**src/rtl/sync_time_loader.sv**
```systemverilog
// sync_time_loader: free-running BCD hh:mm:ss timekeeper with a validated valid/ready load port.
// Optional macro SYNC_PHASE_EN: a successful load also restarts the seconds prescaler.
module sync_time_loader #(
  parameter int CLOCK_FREQ = 100_000_000
) (
  input  logic        clk,
  input  logic        reset,
  input  logic        load_valid,
  output logic        load_ready,
  input  logic [23:0] load_time,
  output logic        load_ack,
  output logic        load_err,
  output logic [23:0] time_value,
  output logic        tick_sec,
  output logic        day_wrap
);

  localparam int DATA_W  = 24;
  localparam int PRESC_W = (CLOCK_FREQ > 1) ? $clog2(CLOCK_FREQ) : 1;
  localparam logic [PRESC_W-1:0] PRESC_MAX = PRESC_W'(CLOCK_FREQ - 1);

  typedef enum logic [1:0] {
    IDLE  = 2'd0,
    CHECK = 2'd1,
    APPLY = 2'd2
  } state_t;

  state_t              state;
  state_t              state_next;
  logic                accept;
  logic                apply_en;
  logic                apply_ok;
  logic [DATA_W-1:0]   shadow_p0;
  logic                ok_p1;
  logic [PRESC_W-1:0]  presc;
  logic                presc_wrap;
  logic [DATA_W-1:0]   inc_time;
  logic                inc_wrap;

  // Packing is {sec1, sec10, min1, min10, hour1, hour10}, sec1 in the top nibble.
  function automatic logic time_ok(input logic [DATA_W-1:0] t);
    logic [3:0] s1, s10, m1, m10, h1, h10;
    {s1, s10, m1, m10, h1, h10} = t;
    return (s1 <= 4'd9) && (s10 <= 4'd5) &&
           (m1 <= 4'd9) && (m10 <= 4'd5) &&
           (h1 <= 4'd9) && (h10 <= 4'd2) &&
           !((h10 == 4'd2) && (h1 > 4'd3));
  endfunction

  // One-second increment with full carry ripple; MSB of the result flags the day wrap.
  function automatic logic [DATA_W:0] time_inc(input logic [DATA_W-1:0] t);
    logic [3:0] s1, s10, m1, m10, h1, h10;
    logic       wrap;
    {s1, s10, m1, m10, h1, h10} = t;
    wrap = 1'b0;
    if (s1 != 4'd9) begin
      s1 = s1 + 4'd1;
    end else begin
      s1 = 4'd0;
      if (s10 != 4'd5) begin
        s10 = s10 + 4'd1;
      end else begin
        s10 = 4'd0;
        if (m1 != 4'd9) begin
          m1 = m1 + 4'd1;
        end else begin
          m1 = 4'd0;
          if (m10 != 4'd5) begin
            m10 = m10 + 4'd1;
          end else begin
            m10 = 4'd0;
            if ((h10 == 4'd2) && (h1 == 4'd3)) begin
              h10  = 4'd0;
              h1   = 4'd0;
              wrap = 1'b1;
            end else if (h1 == 4'd9) begin
              h1  = 4'd0;
              h10 = h10 + 4'd1;
            end else begin
              h1 = h1 + 4'd1;
            end
          end
        end
      end
    end
    return {wrap, s1, s10, m1, m10, h1, h10};
  endfunction

  always_ff @(posedge clk) begin
    if (reset) begin
      state <= IDLE;
    end else begin
      state <= state_next;
    end
  end

  always_comb begin
    state_next = state;
    case (state)
      IDLE:    if (load_valid) state_next = CHECK;
      CHECK:   state_next = APPLY;
      APPLY:   state_next = IDLE;
      default: state_next = IDLE;
    endcase
  end

  always_comb begin
    load_ready = 1'b0;
    apply_en   = 1'b0;
    case (state)
      IDLE:    load_ready = 1'b1;
      APPLY:   apply_en   = 1'b1;
      default: ;
    endcase
  end

  assign accept   = load_valid & load_ready;
  assign apply_ok = apply_en & ok_p1;

  // Stage p0: capture the offered word in the shadow register.
  always_ff @(posedge clk) begin
    if (accept) begin
      shadow_p0 <= load_time;
    end
  end

  // Stage p1: register the range check so APPLY only sees a flop.
  always_ff @(posedge clk) begin
    if (state == CHECK) begin
      ok_p1 <= time_ok(shadow_p0);
    end
  end

  assign presc_wrap           = (presc == PRESC_MAX);
  assign {inc_wrap, inc_time} = time_inc(time_value);

  always_ff @(posedge clk) begin
    if (reset) begin
      presc <= '0;
    end else begin
      if (presc_wrap) begin
        presc <= '0;
      end else begin
        presc <= presc + PRESC_W'(1);
      end
`ifdef SYNC_PHASE_EN
      if (apply_ok) begin
        presc <= '0;
      end
`endif
    end
  end

  // Stage p2: a valid load overrides (and swallows) a coincident tick.
  always_ff @(posedge clk) begin
    if (reset) begin
      time_value <= '0;
      tick_sec   <= 1'b0;
      day_wrap   <= 1'b0;
      load_ack   <= 1'b0;
      load_err   <= 1'b0;
    end else begin
      load_ack <= apply_ok;
      load_err <= apply_en & ~ok_p1;
      if (apply_ok) begin
        time_value <= shadow_p0;
        tick_sec   <= 1'b0;
        day_wrap   <= 1'b0;
      end else if (presc_wrap) begin
        time_value <= inc_time;
        tick_sec   <= 1'b1;
        day_wrap   <= inc_wrap;
      end else begin
        tick_sec   <= 1'b0;
        day_wrap   <= 1'b0;
      end
    end
  end

endmodule

```
**config.mk**
```make
export PLATFORM = asap7
export DESIGN_NAME = sync_time_loader
export DESIGN_NICKNAME = d
export VERILOG_FILES = /design/src/rtl/sync_time_loader.sv
export SDC_FILE = /design/constraint.sdc
export NUM_CORES = 1
export LEC_CHECK = 0
export ABC_AREA = 1
export BUFFER_PORTS_ARGS = -buffer_cell BUFx2_ASAP7_75t_R
export CAP_MARGIN = 40
export CORE_MARGIN = 0.75
export CORE_UTILIZATION = 59
export CORNER = TC
export CTS_BUF_LIST = BUFx4_ASAP7_75t_R BUFx8_ASAP7_75t_R BUFx16f_ASAP7_75t_R
export DETAILED_ROUTE_END_ITERATION = 6
export PLACE_DENSITY = 0.78
export RECOVER_POWER = 25
export SLEW_MARGIN = 20
export SYNTH_ARGS = -nofsm -noshare
export SYNTH_HDL_FRONTEND = slang
export SYNTH_SLANG_ARGS = --single-unit
```
**constraint.sdc**
```tcl
# times in ps, capacitances in fF
create_clock -name clk -period 348 [get_ports clk]
set_clock_uncertainty 10 [all_clocks]
set_input_delay 34.8 -clock clk [delete_from_list [all_inputs] [get_ports clk]]
set_output_delay 34.8 -clock clk [all_outputs]
set_load 5 [all_outputs]
```
**asap7_excerpts/config.mk**
```make
# Some lines of asap7/config.mk
# A value set with ?= is a default, which the design's own settings replace.
export DONT_USE_CELLS          = *x1p*_ASAP7* *xp*_ASAP7*
export DONT_USE_CELLS          += SDF* ICG*
export IO_PLACER_H             ?= M4
export IO_PLACER_V             ?= M5
export PLACE_DENSITY ?= 0.60
export MIN_ROUTING_LAYER       ?= M2
export MIN_CLK_ROUTING_LAYER   ?= M4
export MAX_ROUTING_LAYER       ?= M7
```
**asap7_excerpts/tech.lef**
```lef
# Some lines of asap7/lef/asap7_tech_1x_201209.lef
LAYER M2
  TYPE ROUTING ;
  DIRECTION HORIZONTAL ;
  WIDTH 0.018 ;
  PITCH 0.045 0.036 ;
END M2
LAYER M3
  TYPE ROUTING ;
  DIRECTION VERTICAL ;
  PITCH 0.036 ;
  WIDTH 0.018 ;
END M3
LAYER M4
  TYPE ROUTING ;
  DIRECTION HORIZONTAL ;
  PITCH 0.048 ;
  WIDTH 0.024 ;
END M4
LAYER M5
  TYPE ROUTING ;
  DIRECTION VERTICAL ;
  PITCH 0.048 ;
  WIDTH 0.024 ;
END M5
LAYER M6
  TYPE ROUTING ;
  DIRECTION HORIZONTAL ;
  PITCH 0.064 ;
  WIDTH 0.032 ;
END M6
LAYER M7
  TYPE ROUTING ;
  DIRECTION VERTICAL ;
  PITCH 0.064 ;
  WIDTH 0.032 ;
  TYPE ROUTING ;
  DIRECTION VERTICAL ;
END M7
# Some lines of asap7/lef/asap7sc7p5t_28_R_1x_220121a.lef
SITE asap7sc7p5t
  CLASS CORE ;
  SIZE 0.054 BY 0.270 ;
END asap7sc7p5t
```
**asap7_excerpts/setRC.tcl**
```tcl
# Some lines of asap7/setRC.tcl
# Resistance in kohm and capacitance in fF, per um of wire. Final timing uses extracted values instead.
set_layer_rc -layer M2 -resistance 4.62311E-02 -capacitance 1.84542E-01
set_layer_rc -layer M3 -resistance 3.63251E-02 -capacitance 1.53955E-01
set_layer_rc -layer M4 -resistance 2.03083E-02 -capacitance 1.89434E-01
set_layer_rc -layer M5 -resistance 1.93005E-02 -capacitance 1.71593E-01
set_layer_rc -layer M6 -resistance 1.18619E-02 -capacitance 1.76146E-01
set_layer_rc -layer M7 -resistance 1.25311E-02 -capacitance 1.47030E-01
set_wire_rc -signal -resistance 3.23151E-02 -capacitance 1.73323E-01
set_wire_rc -clock -resistance 5.13971E-02 -capacitance 1.44549E-01
```
**asap7_excerpts/cells.lib**
```liberty
/* Excerpt of the cell library that the flow read, with its values unchanged. It holds, for a
   selection of cell families, the type with the most total area after synthesis of run 1. Some
   cells of the worst setup path after layout of run 1 are included. Delay tables are given for some
   arcs of that path. Where several tables fit an arc's edges, the slowest sets its delay; tables
   that set no delay on this path are left out. Units and nominal conditions, the same in each file,
   are given once. Other cells, attributes and tables are omitted. */
/* asap7/lib/NLDM/asap7sc7p5t_AO_RVT_TT_nldm_211120.lib.gz */
library (asap7sc7p5t_AO_RVT_TT_nldm_211120) {
  delay_model : table_lookup;
  capacitive_load_unit (1,ff);
  leakage_power_unit : "1pW";
  time_unit : "1ps";
  voltage_unit : "1V";
  nom_temperature : 25;
  nom_voltage : 0.7;
  operating_conditions (PVT_0P7V_25C) {
    process : 1;
    temperature : 25;
    voltage : 0.7;
  }
  lu_table_template (delay_template_7x7_x1) {
    variable_1 : input_net_transition;
    variable_2 : total_output_net_capacitance;
  }
  cell (AO21x1_ASAP7_75t_R) {
    area : 0.08748;
    leakage_power () {
      value : 121.333;
    }
    pin (Y) {
      direction : output;
      function : "(A1 * A2) + (B)";
    }
    pin (A1) {
      direction : input;
      capacitance : 0.556025;
      rise_capacitance : 0.556025;
      fall_capacitance : 0.547479;
    }
    pin (A2) {
      direction : input;
      capacitance : 0.57002;
      rise_capacitance : 0.57002;
      fall_capacitance : 0.56961;
    }
    pin (B) {
      direction : input;
      capacitance : 0.570737;
      rise_capacitance : 0.56451;
      fall_capacitance : 0.570737;
    }
  }
  cell (AOI21x1_ASAP7_75t_R) {
    area : 0.11664;
    pin (Y) {
      direction : output;
      function : "(!A1 * !B) + (!A2 * !B)";
      timing () {
        related_pin : "B";
        timing_sense : negative_unate;
        timing_type : combinational;
        when : "(A1 * !A2)";
        cell_rise (delay_template_7x7_x1) {
          index_1 ("5, 10, 20, 40, 80, 160, 320");
          index_2 ("0.36, 0.72, 1.44, 2.88, 5.76, 11.52, 23.04");
          values ( \
            "8.80199, 10.2761, 13.1697, 18.8431, 30.0584, 52.3643, 96.8933", \
            "10.3047, 11.7541, 14.7002, 20.4118, 31.6265, 53.9589, 98.4339", \
            "13.0771, 14.8806, 17.9231, 23.5692, 34.8207, 57.2122, 101.641", \
            "16.8376, 19.17, 23.2923, 30.0869, 41.5055, 63.7484, 108.211", \
            "21.7051, 24.8988, 30.3837, 39.5375, 54.1464, 77.5279, 121.396", \
            "28.1571, 32.4026, 39.7459, 52.1511, 71.3536, 102.296, 149.052", \
            "36.7224, 42.3474, 52.0501, 68.4358, 94.4841, 135.466, 197.9" \
          );
        }
      }
    }
    pin (A1) {
      direction : input;
      capacitance : 1.11252;
      rise_capacitance : 1.09883;
      fall_capacitance : 1.11252;
    }
    pin (A2) {
      direction : input;
      capacitance : 0.963289;
      rise_capacitance : 0.963289;
      fall_capacitance : 0.962465;
    }
    pin (B) {
      direction : input;
      capacitance : 1.13437;
      rise_capacitance : 1.13437;
      fall_capacitance : 1.1324;
    }
  }
}
/* asap7/lib/NLDM/asap7sc7p5t_INVBUF_RVT_TT_nldm_220122.lib.gz */
library (asap7sc7p5t_INVBUF_RVT_TT_nldm_211120) {
  lu_table_template (delay_template_7x7_x1) {
    variable_1 : input_net_transition;
    variable_2 : total_output_net_capacitance;
  }
  cell (BUFx3_ASAP7_75t_R) {
    area : 0.08748;
    pin (Y) {
      direction : output;
      function : "A";
      timing () {
        related_pin : "A";
        timing_sense : positive_unate;
        timing_type : combinational;
        cell_fall (delay_template_7x7_x1) {
          index_1 ("5, 10, 20, 40, 80, 160, 320");
          index_2 ("1.44, 2.88, 5.76, 11.52, 23.04, 46.08, 92.16");
          values ( \
            "16.6395, 18.8667, 22.6254, 29.2754, 41.9648, 67.0208, 116.975", \
            "18.3329, 20.5664, 24.3236, 30.9962, 43.6936, 68.7655, 118.733", \
            "22.0225, 24.2364, 27.9728, 34.4761, 47.1618, 72.2073, 122.171", \
            "28.2286, 30.5576, 34.4179, 41.1153, 53.6814, 78.6843, 128.637", \
            "36.802, 39.3076, 43.3931, 50.3196, 63.009, 88.0221, 137.98", \
            "48.5232, 51.374, 55.7983, 62.9923, 75.8811, 100.929, 150.946", \
            "64.3952, 67.6884, 72.6856, 80.5673, 93.6845, 118.575, 168.232" \
          );
        }
      }
    }
    pin (A) {
      direction : input;
      capacitance : 0.62959;
      rise_capacitance : 0.62959;
      fall_capacitance : 0.629566;
    }
  }
}
/* asap7/lib/NLDM/asap7sc7p5t_SEQ_RVT_TT_nldm_220123.lib */
library (asap7sc7p5t_SEQ_RVT_TT_nldm_220123) {
  cell (DFFHQNx1_ASAP7_75t_R) {
    area : 0.2916;
    leakage_power () {
      value : 229.737;
    }
    pin (QN) {
      direction : output;
      function : "IQN";
    }
    pin (CLK) {
      direction : input;
      capacitance : 0.474736;
      rise_capacitance : 0.474467;
      fall_capacitance : 0.474736;
    }
    pin (D) {
      direction : input;
      capacitance : 0.558822;
      rise_capacitance : 0.558822;
      fall_capacitance : 0.555706;
    }
    ff (IQN,IQNN) {
      clocked_on : "CLK";
      next_state : "!D";
    }
  }
}
/* asap7/lib/NLDM/asap7sc7p5t_SIMPLE_RVT_TT_nldm_211120.lib.gz */
library (asap7sc7p5t_SIMPLE_RVT_TT_nldm_211120) {
  lu_table_template (delay_template_7x7_x1) {
    variable_1 : input_net_transition;
    variable_2 : total_output_net_capacitance;
  }
  cell (NAND2x1_ASAP7_75t_R) {
    area : 0.08748;
    leakage_power () {
      value : 91.2355;
    }
    pin (Y) {
      direction : output;
      function : "(!A) + (!B)";
    }
    pin (A) {
      direction : input;
      capacitance : 0.990183;
      rise_capacitance : 0.990183;
      fall_capacitance : 0.953971;
    }
    pin (B) {
      direction : input;
      capacitance : 0.990331;
      rise_capacitance : 0.988843;
      fall_capacitance : 0.990331;
    }
  }
  cell (NOR2x1_ASAP7_75t_R) {
    area : 0.08748;
    leakage_power () {
      value : 82.0628;
    }
    pin (Y) {
      direction : output;
      function : "(!A * !B)";
      timing () {
        related_pin : "B";
        timing_sense : negative_unate;
        timing_type : combinational;
        cell_fall (delay_template_7x7_x1) {
          index_1 ("5, 10, 20, 40, 80, 160, 320");
          index_2 ("0.72, 1.44, 2.88, 5.76, 11.52, 23.04, 46.08");
          values ( \
            "7.43746, 9.9339, 14.7059, 24.0768, 42.7838, 80.1094, 154.764", \
            "9.06089, 11.5417, 16.4448, 25.7787, 44.5342, 81.8424, 156.466", \
            "11.6821, 14.8341, 19.867, 29.299, 48.0189, 85.2409, 159.968", \
            "15.2783, 19.5744, 26.2043, 36.3938, 55.0684, 92.5107, 166.811", \
            "20.1884, 25.9605, 35.1044, 48.7026, 69.7167, 107.044, 181.205", \
            "26.9752, 34.8514, 47.2917, 66.0905, 94.0984, 135.964, 210.14", \
            "36.3657, 47.0843, 63.6853, 89.4632, 127.108, 184.665, 268.804" \
          );
        }
      }
    }
    pin (A) {
      direction : input;
      capacitance : 1.00136;
      rise_capacitance : 0.963743;
      fall_capacitance : 1.00136;
    }
    pin (B) {
      direction : input;
      capacitance : 1.01718;
      rise_capacitance : 1.01718;
      fall_capacitance : 1.01471;
    }
  }
}
```
Use of the excerpt's cells after synthesis of run 1
Cells by type: DFFHQNx1 (number 82, area of all instances 23.911 um^2); NOR2x1 (number 96, area of all instances 8.398 um^2); NAND2x1 (number 51, area of all instances 4.461 um^2); AO21x1 (number 47, area of all instances 4.112 um^2); AOI21x1 (number 20, area of all instances 2.333 um^2); BUFx3 (number 6, area of all instances 0.525 um^2); types not in the excerpt (24) (number 243, area of all instances 23.765 um^2); total (number 545, area of all instances 67.505 um^2).

Cell delays on the worst setup path of the routed design of run 1
Loads are pin plus wire capacitance. Wire resistance can move a delay away from a plain table lookup.

Path kind: reg2reg. Clock arrival at the launching flip-flop: 63.5 ps.

Arcs: DFFHQNx1 (arc CLK to QN, transitions rise to fall, input wire delay 0.0 ps, slew at the input 25.8 ps, load capacitance 2.50 fF, arc delay 63.3 ps); INVx2 (arc A to Y, transitions fall to rise, input wire delay 0.2 ps, slew at the input 32.9 ps, load capacitance 2.89 fF, arc delay 18.2 ps); NOR2x1 (arc B to Y, transitions rise to fall, input wire delay 0.2 ps, slew at the input 21.0 ps, load capacitance 2.36 fF, arc delay 18.3 ps); NAND2x1 (arc B to Y, transitions fall to rise, input wire delay 0.1 ps, slew at the input 29.0 ps, load capacitance 4.55 fF, arc delay 32.5 ps); INVx1 (arc A to Y, transitions rise to fall, input wire delay 0.4 ps, slew at the input 48.3 ps, load capacitance 1.85 fF, arc delay 21.1 ps); BUFx3 (arc A to Y, transitions fall to fall, input wire delay 0.1 ps, slew at the input 24.2 ps, load capacitance 8.41 fF, arc delay 32.0 ps); AOI21x1 (arc B to Y, transitions fall to rise, input wire delay 0.8 ps, slew at the input 24.8 ps, load capacitance 1.92 fF, arc delay 21.1 ps); NOR2x1 (arc B to Y, transitions rise to fall, input wire delay 0.2 ps, slew at the input 27.8 ps, load capacitance 3.22 fF, arc delay 23.4 ps); NAND3x1 (arc C to Y, transitions fall to rise, input wire delay 0.2 ps, slew at the input 28.7 ps, load capacitance 5.51 fF, arc delay 42.3 ps); AND2x2 (arc B to Y, transitions rise to rise, input wire delay 0.9 ps, slew at the input 62.8 ps, load capacitance 1.17 fF, arc delay 32.3 ps); NOR2x1 (arc A to Y, transitions rise to fall, input wire delay 0.1 ps, slew at the input 12.0 ps, load capacitance 0.63 fF, arc delay 10.8 ps).

Arrival: 381.8 ps. Data required time: 398.6 ps. Setup slack: 16.8 ps.

==> impl_metrics.env, run 1 <==
export IMPL_status="completed"
export IMPL_synthToLayoutAreaGrowth_pct=16.5
export IMPL_cts_made_buffers=9
export IMPL_power_density_mw_per_mm2=7060
export IMPL_wl_per_cell_um=1.58
export IMPL_critPathMaxStageDelay_ps=63
export IMPL_slew_viol_final=0
export IMPL_overflow=0
export IMPL_num_vias=4654
export IMPL_core_sq_um=112
export IMPL_crit_chain="INVx2, NOR2x1, NAND2x1, INVx1, BUFx3, AOI21x1, NOR2x1, NAND3x1, AND2x2, NOR2x1"
export IMPL_n_antenna_cell=0
export IMPL_final_min_clock_period_ps=331
export IMPL_async_reset_ff_frac=0
export IMPL_grt_pass1_vias=4503
export IMPL_m4_usage=0.0262
export IMPL_multiInputGateArea_sq_um=39.1
export IMPL_mostFrequentLayoutCell="BUFx2"
export IMPL_fmax_ghz=3.02
export IMPL_hold_class="input pin to register"
export IMPL_die_area_sq_um=149
export IMPL_die_h_um=12.2
export IMPL_yosys_warnings=1
export IMPL_use_m2=0.223
export IMPL_max_slew_margin_rel=0.547
export IMPL_crit_required_ps=399
export IMPL_setup_tns_ps=0
export IMPL_postSynthAreaPerCell_sq_um=0.124
export IMPL_drv_cap=0
export IMPL_ir_drop_uv=3670
export IMPL_layout_cells_non_filler=737
export IMPL_tightestPinTransition_ps=145
export IMPL_clock_path_buffers=2
export IMPL_setup_viol=0
export IMPL_vias_per_cell=6.31
export IMPL_cp_max_fo=10
export IMPL_fin_area_sq_um=78.7
export IMPL_clkLatencyLatePin_ps=65
export IMPL_synth_seq_cells=82
export IMPL_synth_ff_type="DFFHQNx1"
export IMPL_yosysUniqueCellTypes=30
export IMPL_netlist_area_sq_um=67.5
export IMPL_path_class="register to register"
export IMPL_reg2reg_from="state[0]"
export IMPL_fill_cells=587
export IMPL_drtAntennaViolNets=0
export IMPL_ff_latch_area_sq_um=23.9
export IMPL_p_leak_nw=72.4
export IMPL_syn_inst=545
export IMPL_startpoint_type="register"
export IMPL_crit_path_top_delay_cell="DFFHQNx1"
export IMPL_cts_htree_levels=3
export IMPL_cts_tree="done"
export IMPL_worst_setup_path_end_kind="register"
export IMPL_port_buffer_count=55
export IMPL_critPathBufInv=3
export IMPL_rsz0062_at_grt="false"
export IMPL_num_rows=39
export IMPL_detailed_place_hpwl_um=871
export IMPL_gp_congestion=0.567
export IMPL_cts_clk_slew_worst_paths_ps=26
export IMPL_first_pass_iters=2
export IMPL_io_pins=56
export IMPL_synthesis_nets=572
export IMPL_drive_gt1_frac=0.334
export IMPL_utilization=0.702
export IMPL_grt_usage=0.100
export IMPL_synth_seq_area_share=0.354
export IMPL_top_usage_layer="M2"
export IMPL_hold_path_startpoint="load_valid"
export IMPL_final_cell_mix="107 x BUFx2, 96 x NOR2x1, 82 x DFFHQNx1"
export IMPL_m3_usage=0.210
export IMPL_die_w_um=12.2
export IMPL_drt_iter0_drc=34
export IMPL_cts_sinks=82
export IMPL_period_share=0.952
export IMPL_start_util=0.603
export IMPL_cp_arrival_ps=382
export IMPL_drt_wl_total_um=1170
export IMPL_cp_top_family="simple AND/OR/NAND/NOR gates"
export IMPL_placed_cell_area_sq_um=73.1
export IMPL_cp_startpoint="state[0]"
export IMPL_nets=681
export IMPL_hold_violations=0
export IMPL_grt_pass1_wl_um=1970
export IMPL_dp_cells=670
export IMPL_ctsRootBufferMaster="BUFx4"
export IMPL_grt_max_degree=49
export IMPL_cp_common_cell="NOR2x1"
export IMPL_drt_drc_violations_left=0
## report_power, final
| group | internal, mW | switching, mW | leakage, nW | total (mW) |
|---|---|---|---|---|
| clock network | 0.0822 | 0.102 | 2.29 | 0.184 |
| logic | 0.0308 | 0.0282 | 51.9 | 0.0590 |
| registers | 0.296 | 0.0163 | 18.2 | 0.312 |
## metal layers
layer / up-vias / routed length [um]
M1: 1964 / -
M2: 2460 / 458
M3: 193 / 607
M4: 37 / 74
M5: 0 / 28
M6: 0 / 0
M7: - / 0
## cell families (layout without fill, tap and decap cells)
family,after synthesis,after routing,synth area share
and+or+nand+nor,247,247,0.351
AOI/OAI and AO/OA,113,113,0.177
DFF,82,82,0.354
buffers and inverters,81,195,0.0659
xor gates and xnor gates,22,22,0.0523
## Yosys cell counts, types with 3 or more instances
library cell  instances  area, sq um
AND4x1                5        0.510
NOR2x2                9         1.31
AO21x1               47         4.11
XNOR2x2               6        0.962
NAND3x1               8         1.28
AND3x1               21         1.84
INVx2                 6        0.350
OAI21x1              25         2.92
OR3x1                 9        0.787
NAND2x2               4        0.583
BUFx3                 6        0.525
OA21x2               11         1.12
NAND2x1              51         4.46
INVx1                55         2.41
XOR2x2               16         2.57
NOR2x1               96         8.40
AOI21x1              20         2.33
BUFx2                12        0.875
AND2x2               28         2.45
OR4x1                 6        0.612
NOR3x1                3        0.481
OR2x2                 3        0.262
DFFHQNx1             82         23.9
OAI22x1               7         1.02
## flip-flops by register name, indices dropped and copies added, names as in the netlist
register    count
presc          27
shadow_p0      24
time_value     24
state           2
day_wrap        1
load_ack        1
load_err        1
ok_p1           1
tick_sec        1
## worst reg2reg max path, stage delays in order, from the launching register on
cell      delay, ps
DFFHQNx1         63
INVx2            18
NOR2x1           18
NAND2x1          33
INVx1            22
BUFx3            32
AOI21x1          22
NOR2x1           24
NAND3x1          42
AND2x2           33
NOR2x1           11
## metrics by stage
step / power (mW) / setup slack (ps) / hold WS [ps]
2_1_floorplan: 0.362 / 40.5 / 23.4
3_3_place_gp: 0.372 / 28.5 / 43.8
3_5_place_dp: 0.373 / 19.6 / 45.7
4_1_cts: 0.555 / 17.8 / 9.07
5_1_grt: 0.568 / 1.84 / 8.61
6_report: 0.555 / 16.8 / 10.6
## cell type report
cell class,count,share of cell area
tap,78,0.0289
clock inverter,5,0.00519
timing repair buffer,118,0.111
clock buffer,11,0.0180
multi-input combinational,382,0.498
inverter,61,0.0350
sequential,82,0.304
## repair_timing
item                       CTS  global route
hold endpoints to repair    30             0
hold buffers                51             0
resized for setup            0             0
setup buffers                0             0
setup endpoints to repair    0             0
## final timing paths
| kind | endpoint | slack, ps | cells past startpoint |
|---|---|---|---|
| max | time_value[1] | 17 | 10 |
| min | state[0] | 11 | 4 |
| max reg2reg | time_value[1] | 17 | 10 |
| min reg2reg | presc[21] | 45 | 1 |
Note: power is estimated with default switching activity, not from simulation.
==> run 2: changes to the inputs <==
--- a/config.mk
+++ b/config.mk
@@ -6,15 +6,14 @@
 export NUM_CORES = 1
 export LEC_CHECK = 0
 export ABC_AREA = 1
-export BUFFER_PORTS_ARGS = -buffer_cell BUFx2_ASAP7_75t_R
 export CAP_MARGIN = 40
 export CORE_MARGIN = 0.75
-export CORE_UTILIZATION = 59
+export CORE_UTILIZATION = 60
 export CORNER = TC
 export CTS_BUF_LIST = BUFx4_ASAP7_75t_R BUFx8_ASAP7_75t_R BUFx16f_ASAP7_75t_R
 export DETAILED_ROUTE_END_ITERATION = 6
-export PLACE_DENSITY = 0.78
-export RECOVER_POWER = 25
+export DONT_BUFFER_PORTS = 1
+export PLACE_DENSITY = 0.74
 export SLEW_MARGIN = 20
 export SYNTH_ARGS = -nofsm -noshare
 export SYNTH_HDL_FRONTEND = slang
==> run 2 against run 1 <==
Worst hold slack better by 0.57 ps. Largest power group unchanged. Non-clock buffer count decreased by 19. Via count shrank 0.73%. Flip-flop and latch count is the same. First-iteration DRC count rose to 2.8 times the previous value. Combinational power increased by 15%.
==> impl_metrics.env, run 2 (synthesis gave the netlist of run 1 again) <==
export IMPL_vias_per_cell=6.44
export IMPL_period_share=0.928
export IMPL_wl_per_cell_um=1.64
export IMPL_netSwitchingFraction=0.250
export IMPL_core_sq_um=111
export IMPL_cts_sinks=82
export IMPL_hold_path_startpoint="load_valid"
export IMPL_placed_cell_area_sq_um=70.0
export IMPL_cts_tree="done"
export IMPL_reg2reg_from="presc[0]"
export IMPL_wl_m3_um=607
export IMPL_final_cell_mix="96 x NOR2x1, 82 x DFFHQNx1, 79 x BUFx2"
export IMPL_drive_gt1_frac=0.313
export IMPL_ff2ff_path_depth=9
export IMPL_top_regs="presc (27), shadow_p0 (24), time_value (24)"
export IMPL_cts_htree_levels=3
export IMPL_cts_clk_slew_worst_paths_ps=25
export IMPL_power_mw=0.553
export IMPL_hold_depth=4
export IMPL_n_antenna_cell=0
export IMPL_path_class="register to register"
export IMPL_m2_length_um=462
export IMPL_num_vias=4620
export IMPL_synthToLayoutAreaGrowth_pct=14.6
export IMPL_first_pass_iters=4
export IMPL_worst_setup_path_end_kind="register"
export IMPL_hold_class="input pin to register"
export IMPL_drt_wl_total_um=1170
export IMPL_cp_arrival_ps=365
export IMPL_gp_congestion=0.557
export IMPL_cts_made_buffers=9
export IMPL_power_net_switching_mw=0.138
export IMPL_drv_cap=0
export IMPL_status="completed"
export IMPL_r2r_slack_ps=25
export IMPL_detailed_place_hpwl_um=839
export IMPL_combinationalPowerShare=0.122
export IMPL_start_util=0.606
export IMPL_crit_path_top_delay_cell="DFFHQNx1"
export IMPL_routed_wl_m4_um=72
export IMPL_overflow=0
export IMPL_rsz0062_at_grt="false"
export IMPL_p_leak_nw=70.7
export IMPL_cp_max_fo=14
export IMPL_grt_usage=0.101
export IMPL_max_slew_margin_rel=0.732
export IMPL_num_rows=39
export IMPL_ctsRootBufferMaster="BUFx4"
export IMPL_startpoint_type="register"
export IMPL_ir_drop_uv=3560
export IMPL_internal_power_mw=0.415
export IMPL_io_pins=56
export IMPL_setup_tns_ps=0
export IMPL_drtAntennaViolNets=0
export IMPL_p_seq_frac=0.564
export IMPL_critPathMaxStageDelay_ps=69
export IMPL_hold_end="state[0]"
export IMPL_grt_max_degree=49
export IMPL_crit_chain="NOR2x2, NAND2x2, NOR2x2, NAND2x2, OAI21x1, BUFx3, AO21x1, AOI21x1, BUFx2"
export IMPL_grt_pass1_wl_um=1960
export IMPL_holdWs_ps=11.2
export IMPL_die_h_um=12.1
export IMPL_cts_setup_buffers=0
export IMPL_final_min_clock_period_ps=323
export IMPL_rr_endpoint="time_value[19]"
export IMPL_largest_reg_flops=27
export IMPL_die_area_sq_um=147
export IMPL_hold_violations=0
export IMPL_crit_required_ps=390
export IMPL_fin_area_sq_um=77.4
export IMPL_power_density_mw_per_mm2=7150
export IMPL_drt_iter0_drc=95
export IMPL_clkLatencyLatePin_ps=64
export IMPL_nets=662
export IMPL_fmax_ghz=3.10
export IMPL_utilization=0.694
export IMPL_largest_register="presc"
export IMPL_power_frac_clock=0.313
export IMPL_drt_drc_violations_left=0
export IMPL_die_w_um=12.1
export IMPL_setup_viol=0
export IMPL_clock_path_buffers=2
export IMPL_port_buffer_count=0
export IMPL_mostFrequentLayoutCell="NOR2x1"
export IMPL_tightestPinTransition_ps=85.7
export IMPL_grt_pass1_vias=4460
export IMPL_slew_viol_final=0
-- run 2: timing repair --
action                                 in CTS  in global routing
endpoints found under the hold margin      39                  2
resized for setup                           0                  0
hold buffers                               78                  1
-- run 2: layout make-up --
type / count / area [sq um]
clock inverters: 2 / 0.131
clock buffers: 13 / 1.55
multi-input cells: 382 / 39.1
well taps: 78 / 2.27
repair buffers: 99 / 7.63
inverters: 61 / 2.76
flip-flops and latches: 82 / 23.9
fillers: 539 / 34.1
-- run 2: power groups by stage --
stage | Sequential, mW | Clock (mW) | Combinational (mW)
2_1_floorplan | 0.321 | 0 | 0.0408
3_3_place_gp | 0.324 | 0 | 0.0421
3_5_place_dp | 0.324 | 0 | 0.0427
4_1_cts | 0.312 | 0.175 | 0.0659
5_1_grt | 0.313 | 0.184 | 0.0710
6_report | 0.312 | 0.174 | 0.0677
-- run 2: worst max path at each step --
stage / endpoint / from / slack [ps]
after detailed placement: time_value[8] / state[0] / 31
after global routing: time_value[0] / state[0] / 13
after CTS: time_value[19] / presc[0] / 27
after global placement: time_value[16] / presc[0] / 37
final: time_value[19] / presc[0] / 25
after floorplan: time_value[9] / time_value[16] / 40
-- run 2: layer usage --
layer  GRT usage  part of all wire  vias to the layer above
M1             -                 -                     1925
M2         0.224              0.39                     2465
M3         0.214              0.52                      193
M4        0.0208             0.061                       37
M5        0.0311             0.026                        0
M6             0                 0                        0
M7             0                 0                        -
-- run 2: stage by stage --
step           instances  setup WS, ps
6_report             717          25.0
5_1_grt              717          12.8
4_1_cts              716          26.9
3_5_place_dp         623          31.0
3_3_place_gp         623          36.5
2_1_floorplan        545          40.5
-- run 2: worst max-delay path: cells and delay by family, from the launching register on --
kind	cells	cell delay [ps]
AO/OA/AOI/OAI	3	72
buffers and inverters	2	65
flip-flops	1	69
AND/OR/NAND/NOR	4	91
==> run 3: changes to the inputs <==
--- a/config.mk
+++ b/config.mk
@@ -6,9 +6,10 @@
 export NUM_CORES = 1
 export LEC_CHECK = 0
 export ABC_AREA = 1
+export ABC_CLOCK_PERIOD_IN_PS = 290
 export CAP_MARGIN = 40
 export CORE_MARGIN = 0.75
-export CORE_UTILIZATION = 60
+export CORE_UTILIZATION = 57
 export CORNER = TC
 export CTS_BUF_LIST = BUFx4_ASAP7_75t_R BUFx8_ASAP7_75t_R BUFx16f_ASAP7_75t_R
 export DETAILED_ROUTE_END_ITERATION = 6
==> constraint.sdc (replaced) <==
# times in ps, capacitances in fF
create_clock -name clk -period 290 [get_ports clk]
set_clock_uncertainty 10 [all_clocks]
set_input_delay 29 -clock clk [delete_from_list [all_inputs] [get_ports clk]]
set_output_delay 29 -clock clk [all_outputs]
set_load 5 [all_outputs]
==> run 3 against run 2 <==
Register-to-register slack lost 25 ps. Maximum frequency grew 11%. First-iteration DRC count shrank 46%. Non-clock buffer count grew 65. Wire length grew 11%. Combinational power grew 28%. Via count grew 6.8%. Cell area grew 7.8%.
==> impl_metrics.env, run 3 (synthesis gave the netlist of run 1 again) <==
export IMPL_status="completed"
export IMPL_r2r_slack_ps=0.2
export IMPL_start_util=0.576
export IMPL_p_seq_frac=0.584
export IMPL_num_rows=40
export IMPL_startpoint_type="register"
export IMPL_port_buffer_count=0
export IMPL_nets=727
export IMPL_crit_path_top_delay_cell="DFFHQNx1"
export IMPL_ctsRootBufferMaster="BUFx4"
export IMPL_n_antenna_cell=0
export IMPL_core_sq_um=117
export IMPL_setup_viol=0
export IMPL_largest_reg_flops=27
export IMPL_rsz0062_at_grt="true"
export IMPL_clkLatencyLatePin_ps=64
export IMPL_clock_path_buffers=2
export IMPL_netSwitchingFraction=0.255
export IMPL_drt_iter0_drc=51
export IMPL_critical_path_depth=8
export IMPL_final_cell_mix="95 x NOR2x1, 82 x DFFHQNx1, 82 x BUFx3"
export IMPL_fill_cells=578
export IMPL_holdWs_ps=4.64
export IMPL_die_w_um=12.4
export IMPL_rr_endpoint="time_value[6]"
export IMPL_worst_setup_path_end_kind="register"
export IMPL_dp_cells=677
export IMPL_mostFrequentLayoutCell="NOR2x1"
export IMPL_layout_cells_non_filler=782
export IMPL_cts_tree="done"
export IMPL_die_area_sq_um=153
export IMPL_drv_cap=0
export IMPL_grt_max_degree=30
export IMPL_num_vias=4934
export IMPL_crit_chain="NOR2x2, NAND2x2, NOR2x2, NAND2x2, OAI21x1, NAND3x1, AND2x2, NOR2x2"
export IMPL_grt_usage=0.108
export IMPL_io_pins=56
export IMPL_power_mw=0.642
export IMPL_slew_viol_final=0
export IMPL_top_regs="presc (27), shadow_p0 (24), time_value (24)"
export IMPL_final_min_clock_period_ps=290
export IMPL_fmax_ghz=3.45
export IMPL_path_class="register to register"
export IMPL_overflow=0
export IMPL_drive_gt1_frac=0.386
export IMPL_vias_per_cell=6.31
export IMPL_max_slew_margin_rel=0.722
export IMPL_cts_htree_levels=3
export IMPL_p_leak_nw=84.1
export IMPL_critPathBufInv=0
export IMPL_reg2reg_from="presc[0]"
export IMPL_crit_path_end="time_value[6]"
export IMPL_drt_drc_violations_left=0
export IMPL_tightestPinTransition_ps=88.9
export IMPL_setup_tns_ps=0
export IMPL_detailed_place_hpwl_um=934
export IMPL_ff_latch_area_sq_um=23.9
export IMPL_hold_class="input pin to register"
export IMPL_ff2ff_path_depth=8
export IMPL_gp_congestion=0.542
export IMPL_cp_top_family="simple AND/OR/NAND/NOR gates"
export IMPL_postLayoutSetupSlackWorst_ps=0.248
export IMPL_cp_startpoint="presc[0]"
export IMPL_cp_max_fo=8
export IMPL_power_net_switching_mw=0.164
export IMPL_die_h_um=12.4
export IMPL_power_density_mw_per_mm2=7690
export IMPL_cp_arrival_ps=332
export IMPL_cts_sinks=82
export IMPL_first_pass_iters=3
export IMPL_power_frac_clock=0.281
export IMPL_grt_pass1_vias=4698
export IMPL_grt_pass1_wl_um=2130
export IMPL_period_share=0.999
export IMPL_cts_made_buffers=9
export IMPL_dp_slack_ps=3.70
export IMPL_largest_register="presc"
export IMPL_cts_clk_slew_worst_paths_ps=22
export IMPL_crit_required_ps=332
export IMPL_drtAntennaViolNets=0
export IMPL_ir_drop_uv=3750
export IMPL_cp_common_cell="NOR2x2"
export IMPL_drt_wl_total_um=1300
export IMPL_combinationalPowerShare=0.135
export IMPL_critPathMaxStageDelay_ps=64
export IMPL_hold_violations=0
export IMPL_multiInputGateArea_sq_um=39.6
export IMPL_synthToLayoutAreaGrowth_pct=23.6
export IMPL_internal_power_mw=0.478
export IMPL_wl_per_cell_um=1.67
[run 3: changes by cell type in the layout (fill, tap and decap cells not counted), moves of 2 or more]
cell,change
INVx2,+4
INVx1,-4
NAND3x1,-2
BUFx8,-3
BUFx4,+2
BUFx6f,+3
BUFx3,+64
BUFx2,-2
NAND3x2,+2
[run 3: what timing repair did]
item	4_1_cts	5_1_grt
setup buffers	0	15
gates resized for setup	0	6
hold endpoints to repair	41	0
setup endpoints to repair	0	15
hold buffers	77	0
[run 3: routing by layer]
| metal | routed length [um] | vias up | GRT usage |
|---|---|---|---|
| M4 | 97 | 39 | 0.0240 |
| M1 | - | 2051 | - |
| M5 | 33 | 0 | 0.0327 |
| M3 | 672 | 218 | 0.226 |
| M7 | 0 | - | 0 |
| M6 | 0 | 0 | 0 |
| M2 | 500 | 2626 | 0.243 |
[run 3: final cells by class]
type	instances	share of cell area
inverters	61	0.0337
repair buffers	164	0.162
multi-input cells	382	0.474
clock inverters	1	0.000699
clock buffers	12	0.0147
well taps	80	0.0280
flip-flops and latches	82	0.287
[run 3: worst min-delay path, cell delays in order]
cell and delay [ps]:
BUFx2 15, BUFx2 17, AND3x1 15, BUFx2 18
[run 3: power by group through the flow]
stage | clock, mW | sequential, mW | combinational (mW)
after floorplan | 0 | 0.386 | 0.0490
after global placement | 0 | 0.388 | 0.0549
after detailed placement | 0 | 0.388 | 0.0556
after CTS | 0.182 | 0.374 | 0.0835
after global routing | 0.193 | 0.376 | 0.0904
final | 0.180 | 0.375 | 0.0868
[run 3: how the worst min path moves through the flow]
stage | end | slack [ps] | cells past startpoint | start
2_1_floorplan | tick_sec | 18 | 1 | reset
3_5_place_dp | time_value[16] | 17 | 1 | reset
6_report | state[0] | 5 | 4 | load_valid
4_1_cts | state[0] | 2 | 4 | load_valid
3_3_place_gp | time_value[16] | 17 | 1 | reset
5_1_grt | state[0] | 0.6 | 4 | load_valid
[run 3: stage by stage]
step           instance area [sq um]  utilization
2_1_floorplan                   67.5            -
3_3_place_gp                    74.8        0.638
3_5_place_dp                    74.8        0.638
4_1_cts                         81.7        0.697
5_1_grt                         83.4        0.712
6_report                        83.4        0.712
